==> config.mk <==
export PLATFORM = asap7
export DESIGN_NAME = instr_fetch_unit
export DESIGN_NICKNAME = d
export VERILOG_FILES = /design/src/rtl/instr_fetch_unit.sv
export SDC_FILE = /design/constraint.sdc
export NUM_CORES = 1
export LEC_CHECK = 0
export ABC_CLOCK_PERIOD_IN_PS = 250
export BUFFER_PORTS_ARGS = -buffer_cell BUFx2_ASAP7_75t_R
export CAP_MARGIN = 20
export CORE_UTILIZATION = 57
export CORNER = BC
export DETAILED_ROUTE_END_ITERATION = 10
export PLACE_DENSITY = 0.82
export SLEW_MARGIN = 30
export SYNTH_ARGS = -nofsm -noshare
export SYNTH_HDL_FRONTEND = slang
export SYNTH_SLANG_ARGS = --single-unit
export TNS_END_PERCENT = 50
==> constraint.sdc <==
# times in ps, capacitances in fF
create_clock -name clk -period 250 [get_ports clk]
set_clock_uncertainty 15 [all_clocks]
set_input_delay 25 -clock clk [delete_from_list [all_inputs] [get_ports clk]]
set_output_delay 25 -clock clk [all_outputs]
set_load 3 [all_outputs]
==> src/rtl/instr_fetch_unit.sv <==
`default_nettype none
// ============================================================================
//  Module   : instr_fetch_unit
//  Purpose  : PC register, single-outstanding imem fetch, DEPTH-entry
//             instruction FIFO and branch redirect with wrong-path discard.
//  Options  : IFU_ALIGN_CHECK_EN enables the sticky misalign_err flag.
//  Revision : 1.0  initial release
// ============================================================================
module instr_fetch_unit #(
    parameter int                ADDR_W   = 32,
    parameter int                DEPTH    = 2,
    parameter logic [ADDR_W-1:0] RESET_PC = '0
) (
    input  logic              clk,
    input  logic              rst,
    output logic              imem_req_valid,
    input  logic              imem_req_ready,
    output logic [ADDR_W-1:0] imem_req_addr,
    input  logic              imem_rsp_valid,
    input  logic [31:0]       imem_rsp_data,
    input  logic              redirect_valid,
    input  logic [ADDR_W-1:0] redirect_pc,
    output logic              instr_valid,
    input  logic              instr_ready,
    output logic [31:0]       instr_data,
    output logic [ADDR_W-1:0] instr_pc,
    output logic [1:0]        instr_op,
    output logic [5:0]        instr_funct,
    output logic              misalign_err
);

    localparam int                PTR_W        = (DEPTH > 1) ? $clog2(DEPTH) : 1;
    localparam int                CNT_W        = PTR_W + 1;
    localparam logic [CNT_W-1:0]  c_depth      = CNT_W'(DEPTH);
    localparam logic [ADDR_W-1:0] c_pc_inc     = ADDR_W'(4);
    localparam logic [ADDR_W-1:0] c_align_mask = ADDR_W'(3);

    typedef enum logic [1:0] {
        ST_FETCH = 2'd0,
        ST_WAIT  = 2'd1,
        ST_DRAIN = 2'd2
    } state_t;

    state_t             state_q, state_d;
    logic [ADDR_W-1:0]  pc_q, pc_d;
    logic [ADDR_W-1:0]  req_pc_q, req_pc_d;
    logic [PTR_W-1:0]   wr_ptr_q, wr_ptr_d;
    logic [PTR_W-1:0]   rd_ptr_q, rd_ptr_d;
    logic [CNT_W-1:0]   count_q, count_d;
    logic [31:0]        mem_data_q [DEPTH];
    logic [31:0]        mem_data_d [DEPTH];
    logic [ADDR_W-1:0]  mem_pc_q   [DEPTH];
    logic [ADDR_W-1:0]  mem_pc_d   [DEPTH];

    logic               w_req_fire;
    logic               w_push;
    logic               w_pop;
    logic [ADDR_W-1:0]  w_redirect_tgt;

    assign w_redirect_tgt = redirect_pc & ~c_align_mask;

    assign imem_req_valid = !rst && (state_q == ST_FETCH) && (count_q < c_depth)
                            && !redirect_valid;
    assign imem_req_addr  = pc_q;
    assign w_req_fire     = imem_req_valid && imem_req_ready;

    // Only a response to a live (non-discarded) request enters the FIFO.
    assign w_push = imem_rsp_valid && (state_q == ST_WAIT) && !redirect_valid;

    assign instr_valid = !rst && (count_q != '0);
    assign w_pop       = instr_valid && instr_ready && !redirect_valid;

    assign instr_data  = mem_data_q[rd_ptr_q];
    assign instr_pc    = mem_pc_q[rd_ptr_q];
    assign instr_op    = instr_data[27:26];
    assign instr_funct = instr_data[25:20];

    always_ff @(posedge clk) begin
        if (rst) begin
            state_q <= ST_FETCH;
        end else begin
            state_q <= state_d;
        end
    end

    always_comb begin
        state_d = state_q;
        unique case (state_q)
            ST_FETCH: begin
                if (w_req_fire) begin
                    state_d = ST_WAIT;
                end
            end
            ST_WAIT: begin
                // A redirect coinciding with the response drops it and needs no drain.
                if (imem_rsp_valid) begin
                    state_d = ST_FETCH;
                end else if (redirect_valid) begin
                    state_d = ST_DRAIN;
                end
            end
            ST_DRAIN: begin
                if (imem_rsp_valid) begin
                    state_d = ST_FETCH;
                end
            end
            default: state_d = ST_FETCH;
        endcase
    end

    always_comb begin
        pc_d       = pc_q;
        req_pc_d   = req_pc_q;
        wr_ptr_d   = wr_ptr_q;
        rd_ptr_d   = rd_ptr_q;
        count_d    = count_q;
        mem_data_d = mem_data_q;
        mem_pc_d   = mem_pc_q;

        if (redirect_valid) begin
            pc_d = w_redirect_tgt;
        end else if (w_req_fire) begin
            pc_d     = pc_q + c_pc_inc;
            req_pc_d = pc_q;
        end

        if (w_push) begin
            mem_data_d[wr_ptr_q] = imem_rsp_data;
            mem_pc_d[wr_ptr_q]   = req_pc_q;
            wr_ptr_d             = wr_ptr_q + PTR_W'(1);
        end

        if (w_pop) begin
            rd_ptr_d = rd_ptr_q + PTR_W'(1);
        end

        if (redirect_valid) begin
            wr_ptr_d = '0;
            rd_ptr_d = '0;
            count_d  = '0;
        end else begin
            unique case ({w_push, w_pop})
                2'b10:   count_d = count_q + CNT_W'(1);
                2'b01:   count_d = count_q - CNT_W'(1);
                default: count_d = count_q;
            endcase
        end
    end

    always_ff @(posedge clk) begin
        if (rst) begin
            pc_q     <= RESET_PC;
            req_pc_q <= '0;
            wr_ptr_q <= '0;
            rd_ptr_q <= '0;
            count_q  <= '0;
            for (int i = 0; i < DEPTH; i++) begin
                mem_data_q[i] <= '0;
                mem_pc_q[i]   <= '0;
            end
        end else begin
            pc_q       <= pc_d;
            req_pc_q   <= req_pc_d;
            wr_ptr_q   <= wr_ptr_d;
            rd_ptr_q   <= rd_ptr_d;
            count_q    <= count_d;
            mem_data_q <= mem_data_d;
            mem_pc_q   <= mem_pc_d;
        end
    end

`ifdef IFU_ALIGN_CHECK_EN
    logic err_q, err_d;

    always_comb begin
        err_d = err_q;
        if (redirect_valid && (redirect_pc[1:0] != 2'b00)) begin
            err_d = 1'b1;
        end
    end

    always_ff @(posedge clk) begin
        if (rst) begin
            err_q <= 1'b0;
        end else begin
            err_q <= err_d;
        end
    end

    assign misalign_err = err_q;
`else
    assign misalign_err = 1'b0;
`endif

endmodule
`default_nettype wire

==> Word-level counts from Yosys, hierarchy flattened <==
Index checks and enable logic that the tools add are counted.
Widths: inputs -> output; s select.
{ "word_totals": {"elab_cells": 67, "ff_bits": 198, "out_inout_bits": 107, "input_bits": 70} }
{ "op_classes": {"reduce_logical": 19, "bitwise": 3, "addsub": 5, "eq_ne": 7, "order_cmp": 4, "mux": 18} }
{ "ops": {"columns": ["op", "count"], "rows": [
  ["$mux 32", 9],
  ["$bwmux 64", 2],
  ["$add 32x3->32 const B", 1],
  ["$demux 32 s1", 1],
  ["$logic_and 1x1->1", 10],
  ["$mux 2", 4],
  ["$pmux 2 s3", 1],
  ["$reduce_bool 2->1", 3],
  ["$eq 2x1->1 const B", 2],
  ["$eq 2x2->1 const B", 2],
  ["$ge 2x2->1 const B", 2],
  ["$ne 2x2->1 const B", 2],
  ["$not 1->2", 2],
  ["$pmux 2 s2", 1],
  ["$ne 3x3->1 const B", 1],
  ["$reduce_and 3->1", 1],
  ["$add 1x1->1 const B", 2],
  ["$add 2x1->2 const B", 1],
  ["$logic_not 1->1", 2],
  ["$logic_not 2->1", 1],
  ["$lt 2x1->1 const B", 1],
  ["$lt 2x2->1 const B", 1],
  ["$reduce_and 2->1", 1],
  ["$reduce_or 2->1", 1],
  ["other kinds (2)", 2]
]} }

==> Depth between registers and ports, before layout <==
Gate-level depths: netlist (run 1).
{ "depth": {"word_depth": 7, "depth_mapped": 8} }

==> Worst setup path after synthesis (run 1) <==
OpenSTA, ideal clock, no wires.
{ "synth_timing": {"path_kind": "register to register", "from": "register pc_q[6] (netlist: imem_req_addr[6])", "to": "register pc_q[25] (netlist: imem_req_addr[25])", "setup_time_ps": 8.5, "period_less_slack_ps": 226.8, "stages_incl_launch_ff": 7, "slack_ps": 23.2, "required_time_ps": 226.5, "n_path_buf": 1, "arrival_ps": 203.3, "cell_sequence": "DFFHQNx1 > OR5x1 > BUFx6f > OR3x2 > OR5x1 > OA211x2 > OA31x2"} }
{ "synth_between": {"elab_chain_len": 3} }
{ "synth_rtl": {"columns": ["element", "line_no", "text"], "rows": [
  ["start, declared", "45", "logic [ADDR_W-1:0] pc_q, pc_d;"],
  ["start signal, assigned", "162", "pc_q <= pc_d;"],
  ["$add 32x3->32", "123", "pc_d = pc_q + c_pc_inc;"],
  ["$mux 32", "122", "end else if (w_req_fire) begin"],
  ["$mux 32", "120", "if (redirect_valid) begin"]
]} }
No other way between the ends. The select of a mux whose other input is x is not followed.
A chain may end at the register's enable or synchronous reset.

==> Final worst setup path (run 1) <==
{ "layout_timing": {"from": "register rd_ptr_q", "to": "output port instr_pc[10]"} }
{ "layout_between": {"elab_chain_len": 4} }
{ "layout_rtl": {"columns": ["element", "line_no", "text"], "rows": [
  ["start, declared", "48", "logic [PTR_W-1:0] rd_ptr_q, rd_ptr_d;"],
  ["start signal, assigned", "165", "rd_ptr_q <= rd_ptr_d;"],
  ["$not 1->2 (not written as such)", "74", "assign instr_pc = mem_pc_q[rd_ptr_q];"],
  ["$mux 32 (not written as such) (3 in series)", "74", null],
  ["end, declared", "26", "output logic [ADDR_W-1:0] instr_pc,"]
]} }
No other way between the ends. The select of a mux whose other input is x is not followed.

==> out/metrics.yaml, run 1 <==
post_drt_via_cell_ratio: 7.241
end_kind: "output pin"
synth-seq-area-share: 0.4112
synth_area_per_cell_sq_um: 0.1263
maxSlewViolCount: 0
wl_mm: 3.139
layout-drive-gt1-share: 0.5414
min_period_ps: 257.2
yosys-top-cells-area: "DFFHQNx1 (41%), OA211x2 (14%), NAND2x1 (12%)"
ys_warn_count: 1
cts_tree: "done"
status: "finished with violations"
comb_power_share: 0.113
fin_util: 0.7511
max_slew.worst_pin.slew_ps: 87.53
cellLeakagePower_nw: 123.0
drcViolationCount: 0
synth-seq-cells: 190
cp-start-kind: "register"
htree_levels: 4
core_area_sq_um: 231.9
insertion_delay_ps: 65
synth.distinct_cells: 36
layout_common_cells: "BUFx2 (353), DFFHQNx1 (189), NAND2x1 (174), OA211x2 (159), INVx1 (137)"
clock_path_buffers: 2
pin_count: 177
max-vdd-ir-drop_mv: 6.123
cts_made_buffers: 17
synth_top_area_frac: 0.4112
synth_area_sq_um: 134.7
holdCritPathClass: "in -> reg"
dieWidth_um: 17.37
seq_power_share: 0.470
cap_viol_max_count: 0
internal_power_mw: 1.878
async_reset_ff_frac: 0
cts.clk_slew.worst_paths_ps: 14
port-buffer-count: 169
switching_share: 0.2718
placed_cells: 1299
grt_pass1_wl_mm: 4.837
drt.antenna.violating_nets: 0
worst_slack_ps: -7.207
hold_violations: 0
grt_pass1_vias: 10200
gr-usage-all-layers: 0.1208
clockPowerShare: 0.417
synth.largest_area_cell: "DFFHQNx1"
crit_fanout: 23
fin_total_pwr_mw: 2.579
fin_crit_sh: 1.029
die_height_um: 17.37
power.net_switching_uw: 700.9
dr.pass1.iters: 4
violations: "negative setup slack"
initial_utilization: 0.5811
final_cells: 1549
ys.flop_type: "DFFHQNx1"
fin_nets: 1494
layout_commonest_cell: "BUFx2"
drt_iter0_markers: 319
clock.fmax_ghz: 3.888
fp-row-count: 56
cp.arrival_ps: 217
max-slew-margin-rel: 0.7265
wl_per_cell_um: 2.026
dieArea_sq_um: 301.9
via_count: 11220
place_congestion: 0.5666
grt_max_degree: 77
syn_to_final_growth_pct: 29.27
clkSinkCount: 190
gr-total-overflow: 0
final-setup-viol-count: 42
power_density_nw_per_um2: 14810
rsz0062_at_grt: "yes"
required_ps: 210
cts-root-buf: "BUFx4"
netlist_instances: 1067
hpwl_mm: 1.977
diodes: 0
criticalPathCategory: "reg -> out"
-- per-layer routing --
layer	routed length, um	part of all wire	GRT usage
M6	0	0	0
M2	1072	0.34	0.2731
M5	132	0.042	0.03678
M7	0	0	0
M3	1544	0.49	0.2433
M4	389	0.12	0.03672
-- final timing paths --
path	from	to	slack, ps	cells past startpoint
max	rd_ptr_q	instr_pc[10]	-7	5
min	redirect_pc[23]	imem_req_addr[23]	2	5
max reg2reg	state_q[1]	mem_data_q[35]	-3	7
min reg2reg	mem_pc_q[13]	mem_pc_q[13]	36	2
-- cell usage after synthesis (2+ instances only) --
master / number
AOI21x1: 9
AOI211x1: 3
OR4x2: 2
AO22x1: 8
AND2x2: 11
BUFx3: 8
NAND2x1: 189
AND4x1: 5
AO21x1: 9
OR3x1: 45
OA21x2: 99
OA31x2: 6
OR2x2: 11
OR5x1: 11
NOR3x1: 3
OA211x2: 159
AO32x1: 10
BUFx2: 88
AND3x1: 7
DFFHQNx1: 190
OR4x1: 14
OAI21x1: 4
INVx1: 138
NOR2x1: 23
AND5x1: 3
XOR2x2: 2
-- what timing repair did --
item | CTS | global route
setup buffers | 1 | 9
gates cloned | 0 | 4
pin swaps | 0 | 14
hold buffers | 203 | 1
endpoints found under the hold margin | 102 | 1
endpoints found under the setup margin | 64 | 85
resized for setup | 11 | 58
-- per-stage QoR --
stage,hold WS [ps],setup slack [ps],instance area [sq um],TNS (ps)
detailed placement,27.64,14.74,147.8,0
global placement,26.36,18.08,147.8,0
global route,0.1215,-12.49,174.2,-427.1
CTS,0.4597,-4.549,170.6,-71.50
floorplan,13.60,23.21,134.9,0
finish,1.872,-7.207,174.2,-120.5
-- flip-flops by register name, indices dropped and copies added (netlist names) --
register and count:
mem_data_q 64, mem_pc_q 60, imem_req_addr 30, req_pc_q 30, count_q 2, state_q 2, rd_ptr_q 1, wr_ptr_q 1
-- power groups by stage --
stage | sequential [mW] | clock, mW | combinational, mW
final | 1.21 | 1.08 | 0.291
after global routing | 1.21 | 1.11 | 0.301
after CTS | 1.21 | 1.08 | 0.283
after detailed placement | 1.25 | 0 | 0.222
after global placement | 1.25 | 0 | 0.221
after floorplan | 1.25 | 0 | 0.155
-- worst max-delay path: stages, from the launching register on --
cell and delay [ps]:
DFFHQNx3 53, BUFx6f 19, BUFx6f 20, NAND2x1 16
OA21x2 17, BUFx2 16
-- final cells by class --
type / instances / area, sq um
Multi-Input combinational cell: 640 / 66.83
Fill cell: 1008 / 57.71
Sequential cell: 190 / 55.43
Timing Repair Buffer: 432 / 34.74
Inverter: 138 / 6.051
Clock buffer: 19 / 4.243
Clock inverter: 13 / 3.383
Tap cell: 112 / 3.266
Tie cell: 5 / 0.2187
-- logic make-up after synthesis --
logic type,synth area share
xor+xnor,0.002381
buf+inv,0.09956
compound gates,0.2661
flops,0.4112
other cells,0.0003246
simple gates,0.2204
(Power assumes the default switching activity.)
==> inputs of run 2 (changes only) <==
Settings changed: CORE_UTILIZATION 57 to 35, PLACE_DENSITY 0.82 to unset, SLEW_MARGIN 30 to 10.
==> out/metrics.yaml, run 2 (synthesized netlist as in run 1, its figures left out) <==
clkSinkCount: 190  # unchanged
gr-total-overflow: 0  # unchanged
fin_nets: 1505  # +0.74%
cts-root-buf: "BUFx4"
max_slew.worst_pin.slew_ps: 90.84  # +3.314 ps
wl_per_cell_um: 2.065  # +1.9%
min_path_cells: 5  # unchanged
hp-start: "imem_rsp_data[5]"
syn_to_final_growth_pct: 29.26  # about the same
dieArea_sq_um: 467.4  # +55%
via_count: 10940  # -2.4%
cp-start-kind: "register"
rsz0062_at_grt: "yes"
r2r_cells: 7  # unchanged
worst_slack_ps: -17.01  # -9.805 ps
layout-drive-gt1-share: 0.5463  # +0.004865
m2_length_mm: 1.409  # +31%
fin_crit_sh: 1.068  # +0.03922
post_drt_via_cell_ratio: 6.873  # -5.1%
wl_m3_mm: 1.541  # -0.19%
layout_commonest_cell: "BUFx2"
die_height_um: 21.62  # +24%
r2r_start: "state_q[0]"
required_ps: 210  # about the same
dr.pass1.iters: 4  # unchanged
hpwl_mm: 2.232  # +13%
pin_count: 177  # unchanged
crit_fanout: 35  # +52%
max-vdd-ir-drop_mv: 5.597  # -8.6%
cp.arrival_ps: 227  # +10 ps
cellLeakagePower_nw: 120.5  # -2.1%
layout_common_cells: "BUFx2 (387), DFFHQNx1 (187), NAND2x1 (175), OA211x2 (159), INVx1 (137)"
tns_ps: -163.2  # -42.71 ps
largest_reg_flops: 64  # unchanged
power_density_nw_per_um2: 14840  # +0.20%
clock.fmax_ghz: 3.745  # -3.7%
dp_slack_ps: 19.50  # +4.756 ps
end_kind: "output pin"
max-slew-margin-rel: 0.7161  # -0.01036
fp-row-count: 72  # +29%
insertion_delay_ps: 67  # +2 ps
clock_path_buffers: 2  # unchanged
wl_m4_um: 219  # -44%
max_flop_register: "mem_data_q"
place_congestion: 0.5618  # -0.85%
diodes: 0  # unchanged
drt_iter0_markers: 239  # -25%
reg2reg_to: "imem_req_addr[18]"
htree_levels: 4  # unchanged
reg.largest.list: "mem_data_q (64), mem_pc_q (60)"
drt.antenna.violating_nets: 0  # unchanged
maxSlewViolCount: 0  # unchanged
grt_pass1_vias: 10060  # -1.3%
r2r_slack_ps: 4  # +7 ps
min_period_ps: 267.0  # +9.805 ps
hold_violations: 0  # unchanged
cts.clk_slew.worst_paths_ps: 14  # about the same
cts_tree: "done"
holdCritPathClass: "in -> reg"
violations: "negative setup slack"
initial_utilization: 0.3546  # -0.2265
core_area_sq_um: 380.0  # +64%
dieWidth_um: 21.62  # +24%
cts_made_buffers: 17  # unchanged
wl_mm: 3.288  # +4.7%
drcViolationCount: 0  # unchanged
port-buffer-count: 169  # unchanged
status: "finished with violations"
final-setup-viol-count: 32  # -24%
grt_max_degree: 93  # +21%
criticalPathCategory: "reg -> out"
gr-usage-all-layers: 0.08512  # -0.03570
min_to: "mem_data_q[37]"
cap_viol_max_count: 0  # unchanged
grt_pass1_wl_mm: 5.106  # +5.6%
## run 2: routing by layer
metal  global-route usage  part of all wire  vias up
M7                      0                 0        -
M6                      0                 0        0
M1                      -                 -     4365
M4                0.01821             0.067      133
M5                0.02104             0.036        0
M3                 0.1653              0.47      563
M2                 0.2098              0.43     5881
## run 2: worst max-delay path: stages (launching register included)
cell      delay (ps)
DFFHQNx3          51
BUFx12f           19
BUFx12f           17
NAND2x1           20
OA21x2            18
BUFx2             17
## run 2: worst max path at each step
stage                      from  cells past startpoint           endpoint  slack [ps]
3_5_place_dp   imem_req_addr[3]                      6  imem_req_addr[18]          20
3_3_place_gp   imem_req_addr[3]                      6  imem_req_addr[18]          21
5_1_grt                rd_ptr_q                      5     instr_data[16]         -25
2_1_floorplan  imem_req_addr[6]                      6  imem_req_addr[25]          23
4_1_cts                rd_ptr_q                      5     instr_data[21]          -3
6_report               rd_ptr_q                      5     instr_data[16]         -17
## run 2: what timing repair did
item / CTS / global route
endpoints found under the hold margin: 102 / 3
setup buffers: 2 / 0
pin swaps: 0 / 9
hold buffers: 220 / 3
gates resized for setup: 12 / 25
gates cloned: 2 / 0
endpoints found under the setup margin: 62 / 69
## run 2: stage by stage
| step | hold slack, ps | instance area, sq um | cells | util | power (mW) |
|---|---|---|---|---|---|
| after floorplan | 13.60 | 134.9 | 1071 | - | 1.402 |
| after global placement | 26.47 | 148.8 | 1333 | 0.3916 | 1.473 |
| after detailed placement | 26.65 | 148.8 | 1333 | 0.3916 | 1.474 |
| after CTS | 0.1799 | 172.8 | 1589 | 0.4548 | 2.593 |
| after global routing | 0.1741 | 174.2 | 1592 | 0.4583 | 2.642 |
| final | 3.148 | 174.2 | 1592 | 0.4583 | 2.584 |
## run 2: area by class of cell
cell class,instances,area [sq um]
multi-input cells,640,66.83
well taps,144,4.199
tie cells,5,0.2187
inverters,138,6.051
clock buffers,20,4.476
fillers,1975,205.9
clock inverters,12,2.522
flip-flops and latches,190,55.46
repair buffers,443,34.39
## run 2: where the power goes
part | leakage, nW | switching (mW) | total (mW) | internal, mW
Sequential | 31.4 | 0.0342 | 1.21 | 1.18
Combinational | 83.4 | 0.134 | 0.292 | 0.157
Clock | 5.67 | 0.519 | 1.08 | 0.560
Total | 120 | 0.688 | 2.58 | 1.90
==> inputs of run 3 (changes only) <==
Settings changed: REMOVE_ABC_BUFFERS set to 1.
==> out/metrics.yaml, run 3 (synthesized netlist as in run 1, its figures left out) <==
status: "finished clean"
clock.fmax_ghz: 4.023  # +7.4%
dr.pass1.iters: 4  # unchanged
cp-start-kind: "register"
path_cells: "BUFx12f, BUFx12f, NAND2x1, OA21x2, BUFx2"
pin_count: 177  # unchanged
hold_violations: 0  # unchanged
crit_fanout: 9  # -74%
final-setup-viol-count: 0  # -100%
path_buf_inv: 3  # unchanged
die_height_um: 21.62  # unchanged
crit_family: "flip-flops"
place_congestion: 0.5547  # -1.3%
fp-row-count: 72  # unchanged
cts-root-buf: "BUFx4"
critical_path.most_common_cell: "BUFx12f"
syn_to_final_growth_pct: 29.51
wl_per_cell_um: 2.070  # +0.22%
gr-total-overflow: 0  # unchanged
largest_reg_flops: 64  # unchanged
post_drt_via_cell_ratio: 6.864  # -0.13%
dieArea_sq_um: 467.4  # unchanged
via_count: 11020  # +0.69%
drcViolationCount: 0  # unchanged
fin_nets: 1520  # +1.0%
layout_common_cells: "BUFx2 (367), DFFHQNx1 (188), NAND2x1 (185), OA211x2 (159), INVx1 (137)"
core_area_sq_um: 380.0  # unchanged
m2_length_mm: 1.352  # -4.0%
fin_crit_sh: 0.9942  # -0.07383
grt_pass1_vias: 10240  # +1.7%
holdCritPathClass: "in -> reg"
required_ps: 210  # about the same
slowest_delay_ps: 54  # +3 ps
htree_levels: 4  # unchanged
num-fill-cells: 1963  # -0.61%
regArea_sq_um: 55.45  # about the same
crit_path_top_delay_cell: "DFFHQNx3"
max_slew.worst_pin.slew_ps: 89.42  # -1.425 ps
clock_path_buffers: 2  # unchanged
wl_m4_um: 291  # +33%
dpl_cell_area_sq_um: 150.2  # +0.91%
gr-usage-all-layers: 0.08499  # -0.0001355
diodes: 0  # unchanged
reg.largest.list: "mem_data_q (64), mem_pc_q (60)"
maxSlewViolCount: 0  # unchanged
max_flop_register: "mem_data_q"
cellLeakagePower_nw: 124.1  # +3.0%
multiInputGateArea_sq_um: 66.24  # -0.89%
cts.clk_slew.worst_paths_ps: 15  # about the same
hpwl_mm: 2.201  # -1.4%
layout-drive-gt1-share: 0.5421  # -0.004176
end_kind: "output pin"
wl_mm: 3.322  # +1.0%
fin_util: 0.4592  # +0.0008820
layout_commonest_cell: "BUFx2"
cts_made_buffers: 17  # unchanged
insertion_delay_ps: 66  # about the same
power_density_nw_per_um2: 14190  # -4.3%
max-vdd-ir-drop_mv: 5.028  # -10%
port-buffer-count: 169  # unchanged
wl_m3_mm: 1.598  # +3.7%
placed_cells: 1341  # +0.60%
min_period_ps: 248.6  # -18.46 ps
drt_iter0_markers: 187  # -22%
criticalPathCategory: "reg -> out"
dieWidth_um: 21.62  # unchanged
grt_max_degree: 35  # -62%
postLayoutCellArea_sq_um: 174.5  # +0.19%
rsz0062_at_grt: "yes"
cp.arrival_ps: 209  # -18 ps
cap_viol_max_count: 0  # unchanged
max-slew-margin-rel: 0.7206  # +0.004453
drt.antenna.violating_nets: 0  # unchanged
grt_pass1_wl_mm: 5.097  # -0.18%
cts_tree: "done"
initial_utilization: 0.3546  # unchanged
final_cells: 1605  # +0.82%
clkSinkCount: 190  # unchanged
run 3: cell count changes in the layout (fill, tap and decap cells not counted), sizes merged:
cell	change
BUF	+18
CKINVDC	-5
run 3: final cells by class:
cell class	instances	area share
well taps	144	0.02406
inverters	138	0.03476
clock buffers	23	0.02599
flip-flops and latches	190	0.3178
clock inverters	7	0.003509
repair buffers	458	0.2131
tie cells	5	0.001253
multi-input cells	640	0.3796
run 3: tightest hold or removal path, delay by kind of cell:
kind / cells / cell delay (ps)
buffers and inverters: 4 / 48
AOI/OAI and AO/OA: 1 / 21
run 3: worst paths after layout:
| kind | start | end | slack [ps] | cells past startpoint |
|---|---|---|---|---|
| worst min register to register | imem_req_addr[7] | req_pc_q[7] | 26 | 1 |
| worst max-delay path | rd_ptr_q | instr_data[29] | 1 | 5 |
| worst min-delay path | imem_rsp_data[4] | mem_data_q[36] | 2 | 5 |
| worst max register to register | state_q[0] | mem_pc_q[26] | 9 | 5 |
run 3: routing by layer:
layer / vias up / global-route usage / share of wire
M1: 4393 / - / -
M2: 5982 / 0.1931 / 0.41
M3: 545 / 0.1733 / 0.48
M4: 97 / 0.02765 / 0.088
M5: 0 / 0.01894 / 0.024
M6: 0 / 0 / 0
M7: - / 0 / 0
run 3: stage by stage:
stage          hold WS (ps)  power, mW  worst slack, ps  setup TNS [ps]
4_1_cts             0.05161      2.490          -0.7344          -5.858
5_1_grt             0.01193      2.537           -8.800          -280.0
2_1_floorplan         4.734      1.395           -204.5          -38871
6_report              2.352      2.477            1.445               0
3_3_place_gp          27.70      1.475            14.95               0
3_5_place_dp          28.68      1.476            12.40               0
run 3: power by group:
group | switching (mW) | internal (mW) | leakage (nW)
sequential | 0.0325 | 1.18 | 31.3
clock | 0.445 | 0.522 | 4.75
combinational | 0.134 | 0.163 | 88.0
total | 0.612 | 1.86 | 124
run 3: what timing repair did:
| action | in CTS | in global routing |
|---|---|---|
| gates resized for setup | 6 | 51 |
| setup buffers | 3 | 0 |
| gates cloned | 0 | 3 |
| hold buffers | 227 | 1 |
| setup endpoints to repair | 70 | 71 |
| pin swaps | 0 | 1 |
| endpoints found under the hold margin | 103 | 1 |
